<file path="src/rtl/fft_pkg.sv">
// rtl/fft_pkg.sv - shared constants, bank state type and bin-order helper for the 8-point FFT pipeline
//
// Purpose: common definitions for fft_stage_* and fft_out_serializer.
//   FFT_N        default log2 of the data word width (word is 2**FFT_N bits)
//   WORD_W       default data word width
//   FFT_POINTS   points per frame
//   FFT_LOG2     bits of a bin index
//   bank_state_t per-bank occupancy of the output ping-pong buffer
//   bitrev3()    3-bit bit reversal (final-stage output k carries bin bitrev3(k))
package fft_pkg;

  localparam int FFT_N      = 4;
  localparam int WORD_W     = 2 ** FFT_N;
  localparam int FFT_POINTS = 8;
  localparam int FFT_LOG2   = 3;

  typedef enum logic {
    BANK_EMPTY = 1'b0,
    BANK_FULL  = 1'b1
  } bank_state_t;

  function automatic logic [FFT_LOG2-1:0] bitrev3(input logic [FFT_LOG2-1:0] k);
    return {k[0], k[1], k[2]};
  endfunction

endpackage

</file>
<file path="src/rtl/fft_frame_buf.sv">
// rtl/fft_frame_buf.sv - one bank of 8 complex words, write-all port and indexed read port
//
// Purpose: storage for one captured FFT frame.
// Ports:
//   clk            in   rising-edge clock
//   rst            in   asynchronous active-low reset (clears all words)
//   wr_en          in   write all 8 complex words this cycle
//   wr_r, wr_i     in   8 packed words, word k at [k*W +: W]
//   rd_idx         in   read slot 0..7
//   rd_r, rd_i     out  word at rd_idx, read combinationally from the registers
module fft_frame_buf
  import fft_pkg::*;
#(
  parameter int W = WORD_W
) (
  input  logic                       clk,
  input  logic                       rst,
  input  logic                       wr_en,
  input  logic [FFT_POINTS*W-1:0]    wr_r,
  input  logic [FFT_POINTS*W-1:0]    wr_i,
  input  logic [FFT_LOG2-1:0]        rd_idx,
  output logic [W-1:0]               rd_r,
  output logic [W-1:0]               rd_i
);

  logic [W-1:0] mem_r [FFT_POINTS];
  logic [W-1:0] mem_i [FFT_POINTS];

  always_ff @(posedge clk or negedge rst) begin
    if (!rst) begin
      for (int k = 0; k < FFT_POINTS; k++) begin
        mem_r[k] <= '0;
        mem_i[k] <= '0;
      end
    end else if (wr_en) begin
      for (int k = 0; k < FFT_POINTS; k++) begin
        mem_r[k] <= wr_r[k*W +: W];
        mem_i[k] <= wr_i[k*W +: W];
      end
    end
  end

  assign rd_r = mem_r[rd_idx];
  assign rd_i = mem_i[rd_idx];

endmodule

</file>
<file path="src/rtl/fft_out_serializer.sv">
// rtl/fft_out_serializer.sv - ping-pong capture of FFT final-stage frames, streamed out in natural bin order
//
// Purpose: captures one 8-point complex frame per input handshake into one of two banks,
//   then streams X[0]..X[7] one bin per beat, undoing the bit-reversed order of the final stage.
// Optional feature: FFT_OUT_SCALE_EN, when defined, scales every output word by 1/8 with
//   round-half-up ((x + 4) >>> 3); otherwise output words are the captured words, bit-exact.
// Ports:
//   clk                  in   rising-edge clock
//   rst                  in   asynchronous active-low reset
//   in_valid / in_ready  in/out  frame handshake; in_ready depends on registers and rst only
//   in_0_r..in_7_r       in   real parts of final-stage outputs 0..7 (bit-reversed bin order)
//   in_0_i..in_7_i       in   imaginary parts of final-stage outputs 0..7
//   out_valid/out_ready  out/in  beat handshake
//   out_r, out_i         out  bin value X[out_idx]
//   out_idx              out  natural-order bin index
//   out_last             out  high on the beat with out_idx == 7
module fft_out_serializer
  import fft_pkg::*;
#(
  parameter int N = FFT_N
) (
  input  logic                clk,
  input  logic                rst,
  input  logic                in_valid,
  output logic                in_ready,
  input  logic [2**N-1:0]     in_0_r,
  input  logic [2**N-1:0]     in_1_r,
  input  logic [2**N-1:0]     in_2_r,
  input  logic [2**N-1:0]     in_3_r,
  input  logic [2**N-1:0]     in_4_r,
  input  logic [2**N-1:0]     in_5_r,
  input  logic [2**N-1:0]     in_6_r,
  input  logic [2**N-1:0]     in_7_r,
  input  logic [2**N-1:0]     in_0_i,
  input  logic [2**N-1:0]     in_1_i,
  input  logic [2**N-1:0]     in_2_i,
  input  logic [2**N-1:0]     in_3_i,
  input  logic [2**N-1:0]     in_4_i,
  input  logic [2**N-1:0]     in_5_i,
  input  logic [2**N-1:0]     in_6_i,
  input  logic [2**N-1:0]     in_7_i,
  output logic                out_valid,
  input  logic                out_ready,
  output logic [2**N-1:0]     out_r,
  output logic [2**N-1:0]     out_i,
  output logic [2:0]          out_idx,
  output logic                out_last
);

  localparam int W = 2 ** N;

  bank_state_t          bank_st   [2];
  bank_state_t          bank_st_n [2];
  logic                 wbank, wbank_n;
  logic                 rbank, rbank_n;
  logic [FFT_LOG2-1:0]  cnt, cnt_n;

  logic                 cap;
  logic                 beat;
  logic                 rel;

  logic [FFT_POINTS*W-1:0] wr_r;
  logic [FFT_POINTS*W-1:0] wr_i;
  logic [FFT_LOG2-1:0]     rd_idx;
  logic [W-1:0]            rd_r0, rd_i0, rd_r1, rd_i1;
  logic [W-1:0]            raw_r, raw_i;

  function automatic logic [W-1:0] out_word(input logic [W-1:0] x);
`ifdef FFT_OUT_SCALE_EN
    // One guard bit keeps x + 4 from wrapping near the positive limit.
    logic signed [W:0] t;
    t = $signed({x[W-1], x}) + $signed((W+1)'(4));
    t = t >>> 3;
    return t[W-1:0];
`else
    return x;
`endif
  endfunction

  // Status outputs come only from registered state; rst gates in_ready so a
  // frame offered during reset is never taken.
  assign in_ready  = rst & (bank_st[wbank] == BANK_EMPTY);
  assign out_valid = (bank_st[rbank] == BANK_FULL);

  assign cap  = in_valid & in_ready;
  assign beat = out_valid & out_ready;
  assign rel  = beat & (cnt == 3'd7);

  // Capture and release can coincide only on different banks (capture needs
  // an empty bank, release a full one), so both updates apply independently.
  always_comb begin
    bank_st_n[0] = bank_st[0];
    bank_st_n[1] = bank_st[1];
    wbank_n      = wbank;
    rbank_n      = rbank;
    cnt_n        = cnt;
    if (cap) begin
      bank_st_n[wbank] = BANK_FULL;
      wbank_n          = ~wbank;
    end
    if (rel) begin
      bank_st_n[rbank] = BANK_EMPTY;
      rbank_n          = ~rbank;
    end
    if (beat) begin
      cnt_n = cnt + 3'd1;
    end
  end

  always_ff @(posedge clk or negedge rst) begin
    if (!rst) begin
      bank_st[0] <= BANK_EMPTY;
      bank_st[1] <= BANK_EMPTY;
      wbank      <= 1'b0;
      rbank      <= 1'b0;
      cnt        <= '0;
    end else begin
      bank_st[0] <= bank_st_n[0];
      bank_st[1] <= bank_st_n[1];
      wbank      <= wbank_n;
      rbank      <= rbank_n;
      cnt        <= cnt_n;
    end
  end

  assign wr_r = {in_7_r, in_6_r, in_5_r, in_4_r, in_3_r, in_2_r, in_1_r, in_0_r};
  assign wr_i = {in_7_i, in_6_i, in_5_i, in_4_i, in_3_i, in_2_i, in_1_i, in_0_i};

  // Natural bin cnt lives in slot bitrev3(cnt) of the captured frame.
  assign rd_idx = bitrev3(cnt);

  fft_frame_buf #(.W(W)) u_bank0 (
    .clk    (clk),
    .rst    (rst),
    .wr_en  (cap & ~wbank),
    .wr_r   (wr_r),
    .wr_i   (wr_i),
    .rd_idx (rd_idx),
    .rd_r   (rd_r0),
    .rd_i   (rd_i0)
  );

  fft_frame_buf #(.W(W)) u_bank1 (
    .clk    (clk),
    .rst    (rst),
    .wr_en  (cap & wbank),
    .wr_r   (wr_r),
    .wr_i   (wr_i),
    .rd_idx (rd_idx),
    .rd_r   (rd_r1),
    .rd_i   (rd_i1)
  );

  assign raw_r = rbank ? rd_r1 : rd_r0;
  assign raw_i = rbank ? rd_i1 : rd_i0;

  assign out_r    = out_word(raw_r);
  assign out_i    = out_word(raw_i);
  assign out_idx  = cnt;
  assign out_last = (cnt == 3'd7);

endmodule

</file>
<file path="config.mk">
export PLATFORM = ihp-sg13g2
export DESIGN_NAME = fft_out_serializer
export DESIGN_NICKNAME = d
export VERILOG_FILES = /design/src/rtl/fft_pkg.sv /design/src/rtl/fft_frame_buf.sv /design/src/rtl/fft_out_serializer.sv
export SDC_FILE = /design/constraint.sdc
export NUM_CORES = 1
export LEC_CHECK = 0
export BUFFER_PORTS_ARGS = -buffer_cell sg13g2_buf_2
export CORE_AREA = 17 17 278 333
export CTS_BUF_LIST = sg13g2_buf_4
export DETAILED_ROUTE_END_ITERATION = 12
export DIE_AREA = 0 0 295 350
export PLACE_DENSITY = 0.78
export SETUP_SLACK_MARGIN = 0.4
export SYNTH_ARGS = -nofsm -noshare
export SYNTH_HDL_FRONTEND = slang
export SYNTH_SLANG_ARGS = --single-unit
</file>
<file path="constraint.sdc">
create_clock -name clk -period 4 [get_ports clk]
set_clock_uncertainty 0.2 [all_clocks]
set_input_delay 0.8 -clock clk [delete_from_list [all_inputs] [get_ports clk]]
set_output_delay 0.8 -clock clk [all_outputs]
set_load 0.01 [all_outputs]
</file>
==> Word-level counts from Yosys, hierarchy flattened <==
Index checks and enable logic that the tools add are counted.
{ "word_totals": {"register_bits": 519, "input_bits": 260, "output_inout_bits": 38, "elab_cells": 87} }
{ "classes": {"add_sub_neg": 1, "n_lt_le_gt_ge": 5, "n_eq_ne": 1, "n_mux": 26, "n_bitwise": 15, "n_reduce_logical": 2} }
{ "op_table": {"columns": ["operator", "count"], "rows": [
  ["16-bit binary-select mux with 3-bit select", 4],
  ["16-bit two-way mux", 10],
  ["1-bit two-way mux", 8],
  ["1-bit bitwise AND", 6],
  ["2-bit greater-or-equal comparator (second input constant)", 2],
  ["4-bit greater-or-equal comparator (second input constant)", 1],
  ["2-bit by 1-bit < comparator with 1-bit output (second input constant)", 2],
  ["2-bit two-way mux", 2],
  ["1-bit inverter with 2-bit output", 2],
  ["3-bit inverter with 4-bit output", 1],
  ["3-bit by 1-bit adder with 3-bit output (second input constant)", 1],
  ["3-bit equality test (second input constant)", 1],
  ["1-bit inverter", 3],
  ["2-bit bitwise AND", 1],
  ["1-bit demux with 1-bit select", 2],
  ["1-bit logical AND", 2],
  ["2-bit inverter", 1],
  ["2-bit bitwise OR", 1]
]} }

==> Depth between registers and ports, before layout <==
Gate-level depths: netlist (run 1).
{ "logic_depth": {"depth_word": 10, "depth_mapped": 8} }

==> By module <==
A second synthesis (run 1) with hierarchy kept.
{ "unflattened": {"hier_cells": 1376, "area_unflattened_um2": 43884.9} }
{ "modules_own_cells": {"columns": ["module", "instances", "cells_each", "area_each_um2", "seq_area_each_um2"], "rows": [
  ["fft_frame_buf", 2, 655, 21330.1, 12541.1],
  ["fft_out_serializer", 1, 66, 1224.7, 342.9]
]} }

==> Worst setup path before layout (run 1) <==
OpenSTA, ideal clock, no wires.
{ "synth_timing": {"path_kind": "register -> output", "from": "register cnt[0], in the netlist out_idx[0]", "to": "output port out_i[0]", "t_arrival_ns": 1.132, "required_time_ns": 3.000, "path_slack_ns": 1.868, "stages_incl_launch_ff": 9, "cell_sequence": "dfrbpq_1 > buf_16 > and2_2 > nor2b_2 > buf_16 > buf_16 > a221oi_1 > or2_1 > a221oi_1"} }
{ "synth_between": {"elab_chain_cells": 5, "word_cells_on_any_way": 8} }
{ "synth_lines": {"columns": ["item", "line_no", "rtl"], "rows": [
  ["start, declared", "fft_out_serializer.sv:56", "logic [FFT_LOG2-1:0] cnt, cnt_n;"],
  ["start signal, assigned", "fft_out_serializer.sv:122", "cnt <= cnt_n;"],
  ["3-bit inverter with 4-bit output (not written as such) *", "fft_frame_buf.sv:44", "assign rd_i = mem_i[rd_idx];"],
  ["16-bit binary-select mux with 3-bit select", "fft_frame_buf.sv:44", null],
  ["16-bit two-way mux (not written as such) (2 in series)", "fft_frame_buf.sv:44", null],
  ["16-bit two-way mux *", "fft_out_serializer.sv:155", "assign raw_i = rbank ? rd_i1 : rd_i0;"],
  ["end, declared", "fft_out_serializer.sv:45", "output logic [2**N-1:0] out_i,"]
]} }
Mark *: on every way between the ends. The rest lies on a longest branch, timed or not. The select of a mux whose other input is x is not followed.

==> Worst setup path after layout (run 1) <==
{ "layout_timing": {"from": "register cnt[1], in the netlist out_idx[1]", "to": "output port out_r[5]"} }
{ "layout_between": {"elab_chain_cells": 5, "word_cells_on_any_way": 8} }
{ "layout_lines": {"columns": ["item", "line_no", "rtl"], "rows": [
  ["3-bit inverter with 4-bit output (not written as such) *", "fft_frame_buf.sv:43", "assign rd_r = mem_r[rd_idx];"],
  ["16-bit binary-select mux with 3-bit select", "fft_frame_buf.sv:43", null],
  ["16-bit two-way mux (not written as such) (2 in series)", "fft_frame_buf.sv:43", null],
  ["16-bit two-way mux *", "fft_out_serializer.sv:154", "assign raw_r = rbank ? rd_r1 : rd_r0;"],
  ["end, declared", "fft_out_serializer.sv:44", "output logic [2**N-1:0] out_r,"]
]} }
Marks and branches as above.

==> metrics.md, run 1 <==
| Metric | Value |
|---|---|
| Fraction of the yosys area taken by sequential cells | `0.572` |
| Final hold violation count | `0` |
| Status | `finished with violations` |
| Wire length per cell | `41.5 microns` |
| Minimum hold slack | `0.119 ns` |
| Final GP Congestion | `0.561` |
| Crit path buffers/inverters | `5` |
| Max-fanout violation count | `1` |
| Number of tap cells inserted | `0` |
| Initial core utilization | `0.543` |
| FMAX | `292 MHz` |
| Total via count in the routed design | `15492` |
| Kind of critical path | `reg2out` |
| Pins Over Slew Limit | `0` |
| Share of Yosys cell area claimed by the top area cell type | `0.572` |
| Pin count of the biggest net entering global routing | `17` |
| Metal2 Routed Length | `52.3 mm` |
| TNS Setup | `0 ns` |
| Worst slew margin relative to its limit | `0.757` |
| Count of standard-cell rows | `83` |
| Gate count after technology mapping | `1630` |
| Post-synthesis simple-gate area fraction | `0.0294` |
| TritonCTS clock tree | `done` |
| Hold path cells | `1` |
| Number of buffers inserted by hold repair at cts | `0` |
| Final setup viols | `0` |
| Violations in the final reports | `max-fanout violations` |
| Number of I/O port buffers | `297` |
| Endpoint of the worst-slack reg-to-reg timing path | `u_bank1.mem_i[57]` |
| Commonest register cell after synthesis | `dfrbpq_1` |
| Terminating pin of the worst hold path | `u_bank0.mem_r[114]` |
| FF-to-FF Start | `bank_st[0]` |
| Clock root buffer master | `buf_4` |
| Maximum number of buffers from clock root to sink | `3` |
| Stage delay of the slowest cell on the critical path | `0.26 ns` |
| Main area contributors after synthesis | `dfrbpq_1, mux2_1, mux4_1, a221oi_1, buf_8` |
| Number of clock sinks | `519` |
| Antenna violations before repair | `0` |
| Final standard cell count with taps included and fillers excluded | `2227` |
| Worst slew pin tran | `0.610 ns` |
| Proportion of layout cells with a drive suffix above 1 | `0.197` |
| Mapped cell area | `0.0444 sq mm` |
| Largest fanout of any net on the critical path | `8` |
| Metal3 Routed Length | `37.7 mm` |
| Placed insts | `2068` |
| Setup repair after global routing missed its margin | `no` |
| Worst R2R Setup Slack | `1.94 ns` |
| Area of all placed cells without fillers | `0.0490 sq mm` |
| Worst path slowest cell | `buf_1` |
| Cell taking the most area after synthesis | `dfrbpq_1` |
| Count of routing violations after the opening detailed-route iteration | `940` |
| Most used standard cell by instance count after synthesis | `mux2_1` |
| Compound-Gate Fraction of Synth Area | `0.0327` |
| Maxcap violations | `0` |
| Hold path start | `u_bank0.mem_r[114]` |
| Core Box Area | `0.0818 sq mm` |
| Pre-CTS setup slack | `0.993 ns` |
| Share of the synthesized netlist area taken by xor and xnor gates | `0.000980` |
| Mux cell area share after synthesis | `0.317` |
| Nets | `2432` |
| Tot GR Track Use | `0.114` |
| Number of remaining DRC errors | `0` |
| Antenna Cells | `0` |
| First drt pass iteration count | `5` |
| Utilization of the core after routing | `0.600` |
| Y dimension of the die | `350 microns` |
| Final Cycle Share | `0.856` |
| CTS clock-pin slew for the worst setup and hold paths | `0.05 ns` |
| CP top delay family | `buffers and inverters` |
| Antenna-violating nets left | `0` |
| Area added between synthesis and finish | `10.4%` |
| Floorplan die area | `0.103 sq mm` |
| Number of vias per cell | `6.96` |
| Post-Syn Area per Cell | `27.2 sq um` |
| Most used cell along the critical path | `buf_1` |
| Required time worst endpoint | `3.00 ns` |
| P_leak | `2380 nW` |
| Global-route wire length before repair | `134 mm` |
| Final critical path time including I/O delays and setup | `3.42 ns` |
| Count of H-tree levels built during CTS | `4` |
| Number of global-route vias before repair | `16870` |
| WP data arrival | `2.42 ns` |
| Metal4 routed wirelength | `2.41 mm` |
| Reg2Reg Depth | `6` |
| Worst-path cell chain | `buf_2, buf_1, buf_1, buf_1, mux2_1, a221oi_1, or2_1, a221oi_1, buf_2` |
| Number of distinct library cells after synthesis | `25` |
| Number of buffers added by the clock tree synthesis step | `101` |
| Combinational family with the most area after synthesis | `multiplexers` |
| Worst-case vdd ir drop | `4.29 mV` |
| Worst min path class | `reg2reg` |
| Least setup slack across all paths after layout | `0.576 ns` |
| Max layer used | `Metal4` |
| Power density over the cells | `410 mW/mm^2` |
| Commonest cells post-synth | `mux2_1, dfrbpq_1, a221oi_1, and2_1, mux4_1` |
| X dimension of the die | `295 microns` |
| Post-Synthesis Net Count | `1890` |
| Placed Area | `0.0471 sq mm` |
| Number of flip-flops and latches in the synthesized netlist | `519` |
| Half-perimeter wire length after detailed placement | `75.0 mm` |
| Type of origin of the critical path | `flop` |
| Overflow left after global routing | `0` |
| Sum of internal, switching and leakage power | `20.1 mW` |
| Warnings, synthesis | `1` |
| Endpoint type of the worst setup path | `primary output` |
| Drt total wl | `92.4 mm` |
| Top-level port count | `298` |
| Insertion delay to the later sink of the worst-skew pair | `0.50 ns` |
## sequential cells by signal, summed over array words and instances (netlist names)
name,cells
u_bank1.mem_i,128
u_bank1.mem_r,128
rbank,1
u_bank0.mem_i,128
out_idx,3
wbank,1
u_bank0.mem_r,128
bank_st,2
## cell families (layout without fill, tap and decap cells)
family | Yosys count | in the layout
compound gates | 101 | 101
buf+inv | 157 | 754
flops | 519 | 519
simple gates | 145 | 145
xor+xnor | 3 | 3
mux | 705 | 705
## what timing repair did
item / 4_1_cts / 5_1_grt
resized for setup: 0 / 2
endpoints found under the setup margin: 0 / 9
setup buffers: 0 / 1
## report_power, final
group | internal, mW | switching [mW]
Clock | 1.08 | 1.24
Combinational | 3.64 | 2.70
Sequential | 10.5 | 1.00
Total | 15.2 | 4.94
## placed cells by master, fill, tap and decap left out, drive strengths merged
master and instances:
mux2 641, nor2 1, nor2b 33, or2 32
xor2 1, nor3 1, and2 70, dfrbpq 519
a21o 3, a22oi 1, nand2b 1, a221oi 96
nand2 7, xnor2 2, buf 676, mux4 64
o21ai 1, inv 78
## worst max path at each step
stage	slack, ns	start	endpoint	cells past startpoint
after global placement	1.06	rst	u_bank1.mem_i[11]	7
final	0.58	out_idx[1]	out_r[5]	9
after floorplan	1.87	out_idx[0]	out_i[0]	8
after CTS	0.45	out_idx[1]	out_r[5]	9
after global routing	0.42	out_idx[2]	out_r[12]	7
after detailed placement	0.99	out_idx[1]	out_r[5]	9
## metal layers
metal | up-vias | track usage
Metal1 | 7667 | -
Metal2 | 7549 | 0.301
Metal3 | 276 | 0.165
Metal4 | 0 | 0.00429
Metal5 | - | 0
## final cells by class
type / instances / area [sq um]
clock inverters: 45 / 276
multi-input cells: 954 / 16900
inverters: 33 / 181
fillers: 3884 / 32700
repair buffers: 563 / 4650
clock buffers: 113 / 1640
flip-flops and latches: 519 / 25400
No activity file was read; power rests on OpenSTA's default activity.
==> inputs of run 2 (changes only) <==
Settings changed: CELL_PAD_IN_SITES_DETAIL_PLACEMENT set to 1, CELL_PAD_IN_SITES_GLOBAL_PLACEMENT set to 2, CORE_AREA 17 17 278 333 to 17 17 293 351, DIE_AREA 0 0 295 350 to 0 0 310 368, PLACE_DENSITY 0.78 to 0.89.
==> run 2 against run 1 <==
Net effect:
- the flow still finishes with violations (max-fanout violations)
- register-to-register slack worse by 0.03 ns
- count of clock-buffer cells in the layout is the same
- utilization is 5.7 points lower
- critical endpoint is now out_r[3]
- flip-flop and latch count unchanged
- largest cell class unchanged
- highest routed layer is now Metal5
- routed wire length increased by 6.9%
- non-clock buffer count stayed put
- first-iteration DRC count is 15% lower
==> metrics.md, run 2 (synthesized netlist as in run 1, its figures left out) <==
| Metric | Value |
|---|---|
| Kind of critical path | `reg2out (unchanged)` |
| P_leak | `2740 nW (was 2380 nW)` |
| Pins Over Slew Limit | `0 (unchanged)` |
| Type of origin of the critical path | `flop (unchanged)` |
| CTS clock-pin slew for the worst setup and hold paths | `0.05 ns (about the same)` |
| Initial core utilization | `0.490 (was 0.543)` |
| Proportion of power drawn by combinational gates | `0.320 (was 0.315)` |
| Pre-CTS setup slack | `0.930 ns (was 0.993 ns)` |
| Antenna-violating nets left | `0 (unchanged)` |
| Wire length per cell | `44.1 microns (was 41.5 microns)` |
| Clock root buffer master | `buf_4 (unchanged)` |
| WP data arrival | `2.45 ns (was 2.42 ns)` |
| Number of I/O port buffers | `297 (unchanged)` |
| Violations in the final reports | `max-fanout violations (unchanged)` |
| Final Cycle Share | `0.862 (was 0.856)` |
| Max-fanout violation count | `1 (unchanged)` |
| Insertion delay to the later sink of the worst-skew pair | `0.50 ns (about the same)` |
| Final critical path time including I/O delays and setup | `3.45 ns (was 3.42 ns)` |
| Area added between synthesis and finish | `10.6% (was 10.4%)` |
| Number of buffers added by the clock tree synthesis step | `107 (was 101)` |
| Worst slew margin relative to its limit | `0.804 (was 0.757)` |
| X dimension of the die | `310 microns (was 295 microns)` |
| Least setup slack across all paths after layout | `0.553 ns (was 0.576 ns)` |
| Sum of internal, switching and leakage power | `20.3 mW (was 20.1 mW)` |
| Total via count in the routed design | `15593 (was 15492)` |
| Placed Area | `0.0471 sq mm (about the same)` |
| Worst min path class | `reg2reg (unchanged)` |
| Hold path start | `bank_st[0] (was u_bank0.mem_r[114])` |
| Final setup viols | `0 (unchanged)` |
| TritonCTS clock tree | `done (unchanged)` |
| Count of routing violations after the opening detailed-route iteration | `795 (was 940)` |
| Maxcap violations | `0 (unchanged)` |
| Pin count of the biggest net entering global routing | `17 (unchanged)` |
| Core Box Area | `0.0906 sq mm (was 0.0818 sq mm)` |
| Required time worst endpoint | `3.00 ns (about the same)` |
| Final standard cell count with taps included and fillers excluded | `2239 (was 2227)` |
| Most frequent cells in the layout | `mux2_1, dfrbpq_1, buf_2 (unchanged)` |
| Filler Cells Inserted | `5202 (was 3884)` |
| Nets | `2438 (was 2432)` |
| Floorplan die area | `0.114 sq mm (was 0.103 sq mm)` |
| Stage delay of the slowest cell on the critical path | `0.29 ns (was 0.26 ns)` |
| Minimum hold slack | `0.114 ns (was 0.119 ns)` |
| Setup repair after global routing missed its margin | `yes (was no)` |
| Antenna Cells | `0 (unchanged)` |
| Number of remaining DRC errors | `0 (unchanged)` |
| Drt total wl | `98.8 mm (was 92.4 mm)` |
| Number of clock sinks | `519 (unchanged)` |
| Top-level port count | `298 (unchanged)` |
| Y dimension of the die | `368 microns (was 350 microns)` |
| Global-route wire length before repair | `144 mm (was 134 mm)` |
| Origin of the worst setup path | `out_idx[2] (was out_idx[1])` |
| Count of H-tree levels built during CTS | `4 (unchanged)` |
| Area of all placed cells without fillers | `0.0491 sq mm (was 0.0490 sq mm)` |
| Maximum number of buffers from clock root to sink | `3 (unchanged)` |
| Status | `finished with violations (unchanged)` |
| Tot GR Track Use | `0.110 (was 0.114)` |
| Number of vias per cell | `6.96 (about the same)` |
| Switching Share | `0.252 (was 0.246)` |
| FF-to-FF Start | `wbank (was bank_st[0])` |
| Number of global-route vias before repair | `17411 (was 16870)` |
| Proportion of layout cells with a drive suffix above 1 | `0.201 (was 0.197)` |
| Clk network pwr share | `0.117 (was 0.115)` |
| Switching power total | `5.11 mW (was 4.94 mW)` |
| Worst path slowest cell | `dfrbpq_1 (was buf_1)` |
| TNS Setup | `0 ns (unchanged)` |
| Final GP Congestion | `0.577 (was 0.561)` |
| Antenna violations before repair | `0 (unchanged)` |
| FMAX | `290 MHz (was 292 MHz)` |
| Placed insts | `2067 (was 2068)` |
| First drt pass iteration count | `5 (unchanged)` |
| Worst-path cell chain | `buf_2, buf_1, buf_1, mux2_1, mux2_1, a221oi_1, or2_1, a221oi_1, buf_2 (was buf_2, buf_1, buf_1, buf_1, mux2_1, a221oi_1, or2_1, a221oi_1, buf_2)` |
| Commonest non-fill, non-tap cell in the layout | `mux2_1 (unchanged)` |
| Endpoint type of the worst setup path | `primary output (unchanged)` |
| Utilization of the core after routing | `0.542 (was 0.600)` |
| Part of the power in registers | `0.563 (was 0.569)` |
| Count of standard-cell rows | `87 (was 83)` |
| Overflow left after global routing | `0 (unchanged)` |
| Number of tap cells inserted | `0 (unchanged)` |
| Worst-case vdd ir drop | `4.43 mV (was 4.29 mV)` |
| Half-perimeter wire length after detailed placement | `79.5 mm (was 75.0 mm)` |
| Largest fanout of any net on the critical path | `8 (unchanged)` |
| Power density over the cells | `413 mW/mm^2 (was 410 mW/mm^2)` |
| Final hold violation count | `0 (unchanged)` |
| Worst slew pin tran | `0.491 ns (was 0.610 ns)` |
| Internal Pwr Total | `15.2 mW (about the same)` |
## run 2: changes by cell type in the layout (fill, tap and decap cells not counted), sizes merged
cell,previous run,this run
inv,78,90
## run 2: repair_timing
item                       in CTS  in global routing
setup endpoints to repair       1                 17
resized for setup               1                  6
hold buffers                    0                  0
setup buffers                   0                  2
pin swaps                       0                  2
## run 2: layout make-up
class / count / area [sq um] / share of cell area
Sequential cell: 519 / 25400 / 0.517
Multi-Input combinational cell: 954 / 16900 / 0.343
Timing Repair Buffer: 563 / 4660 / 0.0949
Clock buffer: 113 / 1640 / 0.0334
Clock inverter: 57 / 354 / 0.00720
Inverter: 33 / 181 / 0.00369
## run 2: power groups by stage
stage / sequential, mW / combinational [mW] / clock (mW)
global route: 11.6 / 6.95 / 2.61
detailed placement: 11.5 / 6.46 / 0
global placement: 11.4 / 6.32 / 0
floorplan: 11.1 / 4.88 / 0
CTS: 11.4 / 6.50 / 2.40
finish: 11.4 / 6.49 / 2.38
## run 2: worst paths after layout
kind                                           to  slack, ns  depth (start not counted)
worst max register to register   u_bank1.mem_r[5]       1.91                          6
worst min register to register              rbank       0.11                          1
min in group asynchronous       u_bank1.mem_r[78]       0.59                          2
worst min-delay path                        rbank       0.11                          1
worst max-delay path                     out_r[3]       0.55                          9
max in group asynchronous       u_bank0.mem_i[55]       1.58                          9
## run 2: worst max-delay path: cells and delay by family, from the launching register on
| kind | cells | cell delay (ns) |
|---|---|---|
| simple gates | 1 | 0.16 |
| mux | 2 | 0.39 |
| buf+inv | 4 | 0.73 |
| compound gates | 2 | 0.39 |
| flops | 1 | 0.29 |
## run 2: layer usage
layer / GRT usage / vias to the layer above / routed length, microns
Metal1: - / 7689 / -
Metal2: 0.275 / 7658 / 52800
Metal4: 0.00203 / 2 / 1990
Metal5: 0 / - / 5
Metal3: 0.174 / 244 / 44000
